$ cat config.mk
export PLATFORM = ihp-sg13g2
export DESIGN_NAME = uart_frame_rx
export DESIGN_NICKNAME = d
export VERILOG_FILES = /design/src/rtl/uart_frame_rx.sv
export SDC_FILE = /design/constraint.sdc
export NUM_CORES = 1
export LEC_CHECK = 0
export BUFFER_PORTS_ARGS = -buffer_cell sg13g2_buf_2
export CORE_ASPECT_RATIO = 0.5
export CORE_MARGIN = 20
export CORE_UTILIZATION = 35
export DETAILED_ROUTE_END_ITERATION = 10
export MAX_ROUTING_LAYER = Metal4
export PLACE_DENSITY = 0.56
export SLEW_MARGIN = 40
export SYNTH_ARGS = -nofsm -noshare
export SYNTH_HDL_FRONTEND = slang
export SYNTH_SLANG_ARGS = --single-unit
$ cat constraint.sdc
create_clock -name clk -period 1.8 [get_ports clk]
set_input_delay 0.36 -clock clk [delete_from_list [all_inputs] [get_ports clk]]
set_output_delay 0.36 -clock clk [all_outputs]
set_load 0.02 [all_outputs]
$ cat src/rtl/uart_frame_rx.sv
// uart_frame_rx: deframes SOF/LEN/payload/CHK byte streams and releases checked payloads
//
// Ports:
//   clk        system clock
//   rst        synchronous active-low reset
//   in_data    received byte            (in_valid / in_ready handshake)
//   out_data   payload byte             (out_valid / out_ready handshake)
//   out_last   marks the final payload byte of a frame
//   frame_ok   one-cycle pulse when a frame passes its checksum
//   frame_err  one-cycle pulse when a frame is dropped
//
// Optional feature: define UART_FRAME_TIMEOUT_EN to abort a frame that stalls
// for TIMEOUT cycles between bytes in LEN, PAYLOAD or CHK.
module uart_frame_rx #(
    parameter int         MAX_LEN = 16,
    parameter logic [7:0] SOF     = 8'h55,
    parameter int         TIMEOUT = 1000
) (
    input  logic       clk,
    input  logic       rst,
    input  logic [7:0] in_data,
    input  logic       in_valid,
    output logic       in_ready,
    output logic [7:0] out_data,
    output logic       out_valid,
    input  logic       out_ready,
    output logic       out_last,
    output logic       frame_ok,
    output logic       frame_err
);
    localparam int IW = $clog2(MAX_LEN + 1);
    // Buffer address width; indices never reach MAX_LEN when used as addresses.
    localparam int AW = (MAX_LEN > 1) ? $clog2(MAX_LEN) : 1;
    localparam logic [7:0] MAX8 = 8'(MAX_LEN);

    typedef enum logic [2:0] {IDLE, LEN, PAYLOAD, CHK, DRAIN} state_t;

    state_t        state, state_nx;
    logic [7:0]    mem [1 << AW];
    logic [IW-1:0] len, wr_idx, rd_idx;
    logic [7:0]    chk;
    logic          acc, ox, to, ok_nx, err_nx, len_ok, last_pl;

    assign in_ready = state != DRAIN;
    assign acc      = in_valid && in_ready;
    assign ox       = out_valid && out_ready;
    assign len_ok   = (in_data != 8'd0) && (in_data <= MAX8);
    assign last_pl  = (wr_idx + IW'(1)) == len;

`ifdef UART_FRAME_TIMEOUT_EN
    localparam int TW = $clog2(TIMEOUT + 1);
    logic [TW-1:0] tcnt;
    logic          active;
    assign active = (state == LEN) || (state == PAYLOAD) || (state == CHK);
    // An accepted byte always beats an expiring counter.
    assign to = active && !acc && (tcnt == TW'(TIMEOUT - 1));
    always_ff @(posedge clk) begin
        if (!rst || !active || acc || state_nx != state)
            tcnt <= '0;
        else
            tcnt <= tcnt + TW'(1);
    end
`else
    // Without the feature a stalled frame waits forever; TIMEOUT has no effect.
    assign to = TIMEOUT < 0;
`endif

    always_ff @(posedge clk) begin
        if (!rst)
            state <= IDLE;
        else
            state <= state_nx;
    end

    always_comb begin
        state_nx = state;
        ok_nx    = 1'b0;
        err_nx   = 1'b0;
        case (state)
            IDLE: begin
                if (acc && in_data == SOF)
                    state_nx = LEN;
            end
            LEN: begin
                if (acc) begin
                    state_nx = len_ok ? PAYLOAD : IDLE;
                    err_nx   = !len_ok;
                end else if (to) begin
                    state_nx = IDLE;
                    err_nx   = 1'b1;
                end
            end
            PAYLOAD: begin
                if (acc && last_pl) begin
                    state_nx = CHK;
                end else if (to) begin
                    state_nx = IDLE;
                    err_nx   = 1'b1;
                end
            end
            CHK: begin
                if (acc) begin
                    ok_nx    = in_data == chk;
                    err_nx   = in_data != chk;
                    state_nx = (in_data == chk) ? DRAIN : IDLE;
                end else if (to) begin
                    state_nx = IDLE;
                    err_nx   = 1'b1;
                end
            end
            DRAIN: begin
                if (ox && out_last)
                    state_nx = IDLE;
            end
            default: state_nx = IDLE;
        endcase
    end

    // Payload storage is deliberately left unreset.
    always_ff @(posedge clk) begin
        if (state == PAYLOAD && acc)
            mem[wr_idx[AW-1:0]] <= in_data;
    end

    always_ff @(posedge clk) begin
        if (!rst) begin
            len       <= '0;
            chk       <= '0;
            wr_idx    <= '0;
            rd_idx    <= '0;
            out_data  <= '0;
            out_valid <= 1'b0;
            out_last  <= 1'b0;
            frame_ok  <= 1'b0;
            frame_err <= 1'b0;
        end else begin
            frame_ok  <= ok_nx;
            frame_err <= err_nx;
            case (state)
                IDLE: begin
                    if (acc && in_data == SOF) begin
                        wr_idx <= '0;
                        rd_idx <= '0;
                    end
                end
                LEN: begin
                    if (acc && len_ok) begin
                        len <= in_data[IW-1:0];
                        chk <= in_data;
                    end
                end
                PAYLOAD: begin
                    if (acc) begin
                        wr_idx <= wr_idx + IW'(1);
                        chk    <= chk ^ in_data;
                    end
                end
                CHK: begin
                    // First byte is presented the cycle after the checksum is accepted.
                    if (acc && in_data == chk) begin
                        out_valid <= 1'b1;
                        out_data  <= mem[0];
                        out_last  <= len == IW'(1);
                        rd_idx    <= IW'(1);
                    end
                end
                DRAIN: begin
                    if (ox) begin
                        if (out_last) begin
                            out_valid <= 1'b0;
                            out_last  <= 1'b0;
                        end else begin
                            out_data <= mem[rd_idx[AW-1:0]];
                            out_last <= rd_idx == len - IW'(1);
                            rd_idx   <= rd_idx + IW'(1);
                        end
                    end
                end
                default: ;
            endcase
        end
    end
endmodule
==> results.ini, run 1 <==
[synthesis]
ys.warnings.count=1
netlist.top_cell.by_area=dfrbpq_1
syn_area_mm2=0.0158
synth-seq-cells=170
seq_area_frac_synth_pct=52.6
yosysUniqueCellTypes=38
syn_avg_cell_area_um2=22.3
synthCells=709
synth-main-ff-cell=dfrbpq_1
synthTopCellsByCount=170 x dfrbpq_1, 159 x mux2_1, 41 x o21ai_1
synth.most_common_cell=dfrbpq_1
netlist.area_leader.share_pct=52.6
synthTopCellsByArea=dfrbpq_1 53%, mux2_1 18%, mux4_1 7.7%, o21ai_1 2.4%, nor2_1 1.7%

[layout]
utilization_pct=43.9
multi_input_area_mm2=0.00666
instances_no_fill=972
syn_to_final_growth_pct=23.0
final.fill_count=2555
antenna_cells=0
nets=976
layout-drive-gt1-share_pct=12.0
regArea_mm2=0.00833

[critical_path]
crit_cells=7
crit_path_end=in_ready
cpMostUsedCell=buf_2
required_ns=1.44
crit_slowest_cell=dfrbpq_1
crit_buf_inv=6
crit_chain=buf_2 -> inv_2 -> nor2_2 -> inv_4 -> buf_1 -> buf_2 -> buf_2
arrival_ns=1.29
crit_family=buffers and inverters
r2r-end=out_data[3]$_SDFFE_PN0P_
end_kind=output pin
r2r_slack_ns=0.24
crit_type=flop to output pin
cp-start-kind=flop
critPathLaunch=state[2]$_SDFFE_PN0P_
r2r-start=chk[1]$_SDFFE_PN0P_
cp_slowest_stage_delay_ns=0.22
reg2reg_depth=8
worstPathMaxFanout=8

[placement]
post-dp-hpwl_um=21500
port_buffers=24
dp_slack_ns=0.0185
gp_congestion=0.562
placedCellCount=913

[grt]
grt_max_degree=17
grtUsageTotal_pct=8.31
antenna_found_initial=0
grt_pass1_wl_um=44800
first_global_vias=6263
grt-ovfl-total=0

[timing]
grt_setup_unrepaired=false
fin_ws_ns=0.150
fin_setup_tns_ns=0
max_freq_mhz=606
slew_viol_final=0
slew_headroom_pct=85.8
hold_violations=0
tightest_slew_ns=0.356
fin_crit_ns=1.65
fin_crit_sh_pct=91.7
skew_ns=0.00370
drv_fanout=1
setup_viol=0

[detailed_routing]
dr.pass1.iters=4
vias=5623
route.detailed.drc=0
routed_wl_um=29200
final_antenna_net_count=0
wl_per_cell_um=30.0
first_iter_violations=176
viasPerCell=5.78

[clock_network]
cts_root_buffer=buf_16
clock-sinks=170
clock_latency_ns=0.29
htreeDepth=5
clk_path_buf_depth=3
clkTransAtPathRegs_ns=0.02
postCtsHoldBufs=0
numCtsBuffers=49
postCtsSetupBuffers=0
tritoncts=built

[floorplanning]
tap_cells=0
die_y_um=190
die-area_mm2=0.0649
start_util_pct=35.7
fp.dieW_um=341
rows=39
design.core.area_mm2=0.0443
boundaryPins=25

[hold_path]
hold_class=primary input to flop

[power]
irDropWorstVdd_v=0.00610
power.total_mw=10.8
p_leak_nw=1680
power_density_mw_per_mm2=554

[run]
maxCapViolCount=0

[outcome]
status=complete, but fails checks
violations=fanout limit

-- sequential cells by signal, summed over array words and instances, names as in the netlist, named ones only --
name       cells
chk            8
frame_err      1
frame_ok       1
len            5
mem          128
out_data       8
out_last       1
out_valid      1
rd_idx         5
state          3
wr_idx         5
-- worst reg2reg max path, stage by stage, from the launching register on --
cell	delay [ns]
dfrbpq_1	0.22
xnor2_1	0.11
nand4_1	0.17
nor4_1	0.27
buf_1	0.15
or2_1	0.22
buf_1	0.14
o21ai_1	0.07
a21oi_1	0.07
-- cell families after synthesis --
group / after synthesis / synth area share, %
compound gates: 84 / 5.07
xor+xnor: 20 / 1.83
buf+inv: 83 / 5.25
flops: 170 / 52.6
mux: 191 / 25.9
other cells: 1 / 0.0459
simple gates: 160 / 9.24
-- report_power, final --
part	internal [mW]	switching (mW)	total, mW
sequential	5.12	0.00872	5.13
combinational	0.0537	0.132	0.186
clock	3.96	1.50	5.46
-- per-stage QoR --
stage | hold WS [ns] | cell area [µm²]
final | 0.312 | 19500
after global routing | 0.301 | 19500
after CTS | 0.291 | 19500
after detailed placement | 0.310 | 17200
after global placement | 0.306 | 17200
after floorplan | 0.290 | 17100
-- layout make-up --
| type | instances | share of cell area (%) |
|---|---|---|
| multi-input combinational | 455 | 34.2 |
| tie | 170 | 6.34 |
| timing repair buffer | 105 | 4.58 |
| clock inverter | 10 | 0.280 |
| inverter | 13 | 0.401 |
| clock buffer | 49 | 11.4 |
| sequential | 170 | 42.8 |
-- worst min-delay path by stage --
| stage | startpoint | endpoint | cells past startpoint |
|---|---|---|---|
| global placement | mem[0][1]$_DFFE_PP_ | mem[0][1]$_DFFE_PP_ | 2 |
| CTS | in_valid | frame_err$_SDFF_PN0_ | 3 |
| floorplan | mem[0][1]$_DFFE_PP_ | mem[0][1]$_DFFE_PP_ | 2 |
| global route | in_valid | frame_err$_SDFF_PN0_ | 3 |
| detailed placement | mem[5][1]$_DFFE_PP_ | mem[5][1]$_DFFE_PP_ | 1 |
| finish | in_valid | frame_err$_SDFF_PN0_ | 3 |
-- layer usage --
| layer | track usage, % | wire, µm | up-vias |
|---|---|---|---|
| Metal1 | - | - | 3028 |
| Metal2 | 13.4 | 14800 | 2564 |
| Metal3 | 10.8 | 14200 | 31 |
| Metal4 | 0 | 142 | 0 |
| Metal5 | - | 0 | - |
-- layout by cell type (no fill, tap or decap), types with 2 or more instances in the layout --
| cell | count |
|---|---|
| nor4_1 | 5 |
| nor2b_1 | 8 |
| nor3_1 | 4 |
| and2_1 | 21 |
| buf_16 | 49 |
| xor2_1 | 2 |
| nand3b_1 | 4 |
| nand2b_1 | 8 |
| a22oi_1 | 10 |
| dfrbpq_1 | 170 |
| o21ai_1 | 41 |
| nor2_1 | 36 |
| xnor2_1 | 18 |
| nor4_2 | 2 |
| or2_1 | 4 |
| buf_1 | 51 |
| inv_1 | 21 |
| tiehi | 170 |
| and3_1 | 2 |
| nand2_1 | 33 |
| and4_1 | 2 |
| buf_4 | 3 |
| a21o_1 | 3 |
| or3_1 | 6 |
| nor2_2 | 6 |
| nand4_1 | 8 |
| a21oi_1 | 28 |
| nand3_1 | 7 |
| buf_2 | 50 |
| mux4_1 | 32 |
| mux2_1 | 159 |
-- what timing repair did --
action                                  in CTS  in global routing
resized for setup                            1                  2
pin swaps                                    0                  0
cloned                                       0                  0
endpoints found under the setup margin       1                  1
Power figures use the tool's default switching activity.
==> inputs of run 2 (changes only) <==
Settings changed: CORE_UTILIZATION 35 to 50, PLACE_DENSITY 0.56 to 0.74.
==> results.ini, run 2 (synthesized netlist as in run 1, its figures left out) <==
[placement]
gp_congestion=0.569  ; +1.2%
post-dp-hpwl_um=21000  ; -2.2%
port_buffers=24  ; unchanged
placedCellCount=909  ; -0.44%

[timing]
hold_violations=0  ; unchanged
fin_crit_sh_pct=92.1  ; +0.43 points
holdWs_ns=0.206  ; -0.105 ns
grt_setup_unrepaired=false
tightest_slew_ns=0.340  ; -0.0158 ns
drv_fanout=1  ; unchanged
skew_ns=0.00524  ; +0.00153 ns
setup_viol=0  ; unchanged
slew_headroom_pct=86.4  ; +0.63 points
max_freq_mhz=603  ; -0.47%
fin_setup_tns_ns=0  ; unchanged
fin_crit_ns=1.66  ; +0.00779 ns
slew_viol_final=0  ; unchanged

[critical_path]
arrival_ns=1.30  ; about the same
required_ns=1.44  ; about the same
reg2reg_depth=7  ; -1
cpMostUsedCell=buf_2
worstPathMaxFanout=8  ; unchanged
r2r_slack_ns=0.16  ; -0.08 ns
cp_slowest_stage_delay_ns=0.23  ; about the same
crit_slowest_cell=dfrbpq_1
end_kind=output pin
r2r-start=state[2]$_SDFFE_PN0P_
crit_chain=or2_1 -> nor2_2 -> inv_4 -> buf_2 -> buf_4 -> buf_2
cp-start-kind=flop
crit_type=flop to output pin
r2r-end=mem[1][7]$_DFFE_PP_

[detailed_routing]
dr.pass1.iters=4  ; unchanged
first_iter_violations=302  ; +72%
dr_wl_metal3_um=13500  ; -5.4%
top_layer=Metal4
wirelength_metal2_um=14100  ; -4.6%
final_antenna_net_count=0  ; unchanged
wl_per_cell_um=29.0  ; -3.3%
viasPerCell=5.99  ; +3.5%
routed_wl_um=28100  ; -3.6%
vias=5801  ; +3.2%
metal4WireLength_um=538  ; +280%
route.detailed.drc=0  ; unchanged

[layout]
nets=973  ; -0.31%
multi_input_area_mm2=0.00666  ; unchanged
syn_to_final_growth_pct=18.5
regArea_mm2=0.00833  ; about the same
instances_no_fill=969  ; -0.31%
mostFrequentLayoutCell=tiehi
antenna_cells=0  ; unchanged
layout-drive-gt1-share_pct=11.4  ; -0.69 points
largest_reg_flops=128  ; unchanged
final.fill_count=1434  ; -44%
final_cell_mix=170 x tiehi, 169 x dfrbpq_1, 159 x mux2_1

[hold_path]
hold_class=primary input to flop
hp-start=rst
hold_depth=3  ; unchanged
holdPathEnd=frame_err$_SDFF_PN0_

[floorplanning]
boundaryPins=25  ; unchanged
rows=32  ; -18%
die-area_mm2=0.0483  ; -25%
fp.dieW_um=292  ; -14%
design.core.area_mm2=0.0304  ; -31%
start_util_pct=52.1  ; +16 points
tap_cells=0  ; unchanged
die_y_um=166  ; -13%

[clock_network]
htreeDepth=5  ; unchanged
clock_latency_ns=0.37  ; +0.08 ns
numCtsBuffers=49  ; unchanged
clock-sinks=170  ; unchanged
clkTransAtPathRegs_ns=0.03  ; about the same
clk_path_buf_depth=3  ; unchanged
cts_root_buffer=buf_8
tritoncts=built

[grt]
first_global_vias=6358  ; +1.5%
grt_max_degree=17  ; unchanged
antenna_found_initial=0  ; unchanged
grt-ovfl-total=0  ; unchanged
grt_pass1_wl_um=44200  ; -1.3%
grtUsageTotal_pct=10.7  ; +2.4 points

[power]
power_density_mw_per_mm2=490  ; -11%
p_leak_nw=849  ; -49%
power.total_mw=9.20  ; -15%
irDropWorstVdd_v=0.0322  ; +430%

[outcome]
violations=fanout limit
status=complete, but fails checks

[run]
maxCapViolCount=0  ; unchanged

-- run 2: cell count changes in the layout (fill, tap and decap cells not counted), sizes merged --
| cell | delta |
|---|---|
| buf | -3 |
-- run 2: worst max path at each step --
stage / startpoint / endpoint / slack (ns) / cells after the start
2_1_floorplan: in_data[0] / chk[4]$_SDFFE_PN0P_ / 0.41 / 9
3_3_place_gp: in_data[4] / state[0]$_SDFFE_PN0P_ / 0.18 / 8
3_5_place_dp: in_data[4] / flop / 0.13 / 9
4_1_cts: state[1]$_SDFFE_PN0P_ / in_ready / 0.07 / 6
5_1_grt: state[0]$_SDFFE_PN0P_ / in_ready / 0.04 / 6
6_report: state[0]$_SDFFE_PN0P_ / in_ready / 0.14 / 6
-- run 2: final cells by class --
| class | count | area share (%) |
|---|---|---|
| sequential | 170 | 44.4 |
| multi-input combinational | 455 | 35.5 |
| clock buffer | 49 | 8.02 |
| tie | 170 | 6.58 |
| timing repair buffer | 102 | 4.75 |
| inverter | 13 | 0.406 |
| clock inverter | 10 | 0.290 |
-- run 2: repair_timing --
action                                  in CTS  in global routing
pin swaps                                    1                  0
hold buffers                                 0                  0
endpoints found under the setup margin       1                  1
gates resized for setup                      2                  2
setup buffers                                1                  0
-- run 2: per-layer routing --
metal | GRT usage (%) | up-vias
Metal1 | - | 3024
Metal2 | 17.8 | 2695
Metal3 | 13.5 | 82
Metal4 | 0.0442 | 0
Metal5 | - | -
-- run 2: power breakdown --
part	internal [mW]	total, mW	switching (mW)
Sequential	5.11	5.12	0.00779
Combinational	0.0540	0.185	0.131
Clock	2.65	3.89	1.24
Total	7.82	9.20	1.38
-- run 2: critical path: cells and delay by family (launching register included) --
| family | cells | cell delay (ns) |
|---|---|---|
| flip-flops | 1 | 0.23 |
| buffers and inverters | 4 | 0.40 |
| AND/OR/NAND/NOR | 2 | 0.29 |
-- run 2: stage by stage --
stage	util (%)	setup WS [ns]	area [µm²]
floorplan	-	0.406	17100
global placement	56.5	0.181	17200
detailed placement	56.5	0.135	17200
CTS	61.7	0.0696	18700
global route	61.7	0.0380	18700
finish	61.7	0.142	18700
==> inputs of run 3 (changes only) <==
Settings changed: CORE_UTILIZATION 50 to 60, PLACE_DENSITY 0.74 to 0.85.
==> results.ini, run 3 (synthesized netlist as in run 1, its figures left out) <==
[detailed_routing]
route.detailed.drc=0  ; unchanged
wl_per_cell_um=29.2  ; +0.67%
first_iter_violations=325  ; +7.6%
dr.pass1.iters=4  ; unchanged
routed_wl_um=28500  ; +1.5%
final_antenna_net_count=0  ; unchanged
viasPerCell=6.08  ; +1.6%
vias=5944  ; +2.5%

[grt]
metal2_usage_pct=22.8  ; +5.0 points
grt_max_degree=17  ; unchanged
use_metal3_pct=14.6  ; +1.0 points
grt_most_used_layer=Metal2
grtUsageTotal_pct=12.7  ; +2.0 points
antenna_found_initial=0  ; unchanged
grt_pass1_wl_um=44800  ; +1.3%
use_metal4_pct=0.264  ; +0.22 points
grt-ovfl-total=0  ; unchanged
first_global_vias=6332  ; -0.41%

[floorplanning]
fp.dieW_um=270  ; -7.5%
boundaryPins=25  ; unchanged
die_y_um=155  ; -6.6%
die-area_mm2=0.0418  ; -14%
tap_cells=0  ; unchanged
design.core.area_mm2=0.0252  ; -17%
start_util_pct=62.9  ; +11 points
rows=29  ; -9.4%

[clock_network]
clkTransAtPathRegs_ns=0.03  ; about the same
tritoncts=built
numCtsBuffers=49  ; unchanged
htreeDepth=5  ; unchanged
cts_resized=0  ; -2
clk_path_buf_depth=3  ; unchanged
clock-sinks=170  ; unchanged
cts_root_buffer=buf_8
clock_latency_ns=0.37  ; about the same

[timing]
slew_viol_final=0  ; unchanged
slew_headroom_pct=87.4  ; +0.95 points
tightest_slew_ns=0.316  ; -0.0239 ns
drv_fanout=1  ; unchanged
hold_violations=0  ; unchanged
grt_setup_unrepaired=false
fin_crit_ns=1.60  ; -0.0618 ns
setup_viol=0  ; unchanged
max_freq_mhz=627  ; +3.9%
fin_setup_tns_ns=0  ; unchanged
skew_ns=0.00806  ; +0.00282 ns
fin_crit_sh_pct=88.7  ; -3.4 points

[layout]
final_cell_mix=170 x dfrbpq_1, 170 x tiehi, 159 x mux2_1
largest_reg_flops=128  ; unchanged
syn_to_final_growth_pct=18.7
antenna_cells=0  ; unchanged
nets=981  ; +0.82%
layout-drive-gt1-share_pct=11.0  ; -0.40 points

[placement]
gp_congestion=0.576  ; +1.2%
post-dp-hpwl_um=20500  ; -2.2%
port_buffers=24  ; unchanged

[critical_path]
arrival_ns=1.24  ; -0.06 ns
reg2reg_depth=8  ; +1
worstPathMaxFanout=8  ; unchanged
cp-start-kind=flop
crit_type=flop to output pin
end_kind=output pin
required_ns=1.44  ; about the same

[power]
p_leak_nw=543  ; -36%
p_int_mw=7.82  ; about the same
power.total_mw=9.23  ; +0.42%
seq_power_share_pct=55.5  ; -0.2 points
p_comb_share_pct=2.0  ; about the same
power_density_mw_per_mm2=492  ; +0.21%
irDropWorstVdd_v=0.00343  ; -89%
clockPowerShare_pct=42.5  ; +0.2 points
p_sw_share_pct=15.3  ; +0.36 points
p_switching_mw=1.42  ; +2.8%

[outcome]
status=complete, but fails checks
violations=fanout limit

[hold_path]
hold_depth=3  ; unchanged
hold_class=primary input to flop

[run]
maxCapViolCount=0  ; unchanged

==> run 3: changes by cell type in the layout (fill, tap and decap cells not counted), sizes merged <==
cell / delta
buf: +8
==> run 3: layout make-up <==
type / instances / area [µm²]
clock inverters: 10 / 54.4
tie cells: 170 / 1230
repair buffers: 110 / 931
flip-flops and latches: 170 / 8330
inverters: 13 / 76.2
multi-input cells: 455 / 6660
fillers: 921 / 6360
clock buffers: 49 / 1500
==> run 3: through the flow <==
stage	worst slack [ns]	hold slack (ns)	cell area (µm²)	util, %	cells
floorplan	0.406	0.290	17100	-	878
global placement	0.178	0.304	17200	68.4	915
detailed placement	0.0882	0.309	17200	68.4	915
CTS	0.0638	0.178	18800	74.6	974
global route	0.102	0.184	18800	74.7	977
finish	0.204	0.202	18800	74.7	977
==> run 3: final timing paths <==
kind                          from                        to  slack, ns
max          state[1]$_SDFFE_PN0P_                  in_ready       0.20
min                     in_data[7]       chk[7]$_SDFFE_PN0P_       0.20
max reg2reg  state[1]$_SDFFE_PN0P_  out_data[0]$_SDFFE_PN0P_       0.25
min reg2reg    mem[7][3]$_DFFE_PP_       mem[7][3]$_DFFE_PP_       0.32
==> run 3: critical path, cell delays in order, from the launching register on <==
cell	delay [ns]
dfrbpq_1	0.24
or2_1	0.17
nor2_2	0.13
inv_4	0.06
buf_2	0.14
buf_2	0.13
==> run 3: timing repair <==
action | in CTS | in global routing
endpoints found under the setup margin | 0 | 1
hold buffers | 0 | 0
setup buffers | 0 | 3
==> run 3: power by group through the flow <==
| stage | clock network [mW] | registers, mW | logic (mW) |
|---|---|---|---|
| after floorplan | 0 | 5.16 | 0.138 |
| after global placement | 0 | 5.17 | 0.169 |
| after detailed placement | 0 | 5.17 | 0.174 |
| after CTS | 3.94 | 5.12 | 0.176 |
| after global routing | 4.10 | 5.12 | 0.207 |
| final | 3.92 | 5.12 | 0.188 |
==> run 3: metal layers <==
| layer | wire length, µm | part of all wire (%) |
|---|---|---|
| Metal2 | 14900 | 52 |
| Metal3 | 12700 | 44 |
| Metal4 | 941 | 3.3 |
| Metal5 | 0 | 0 |
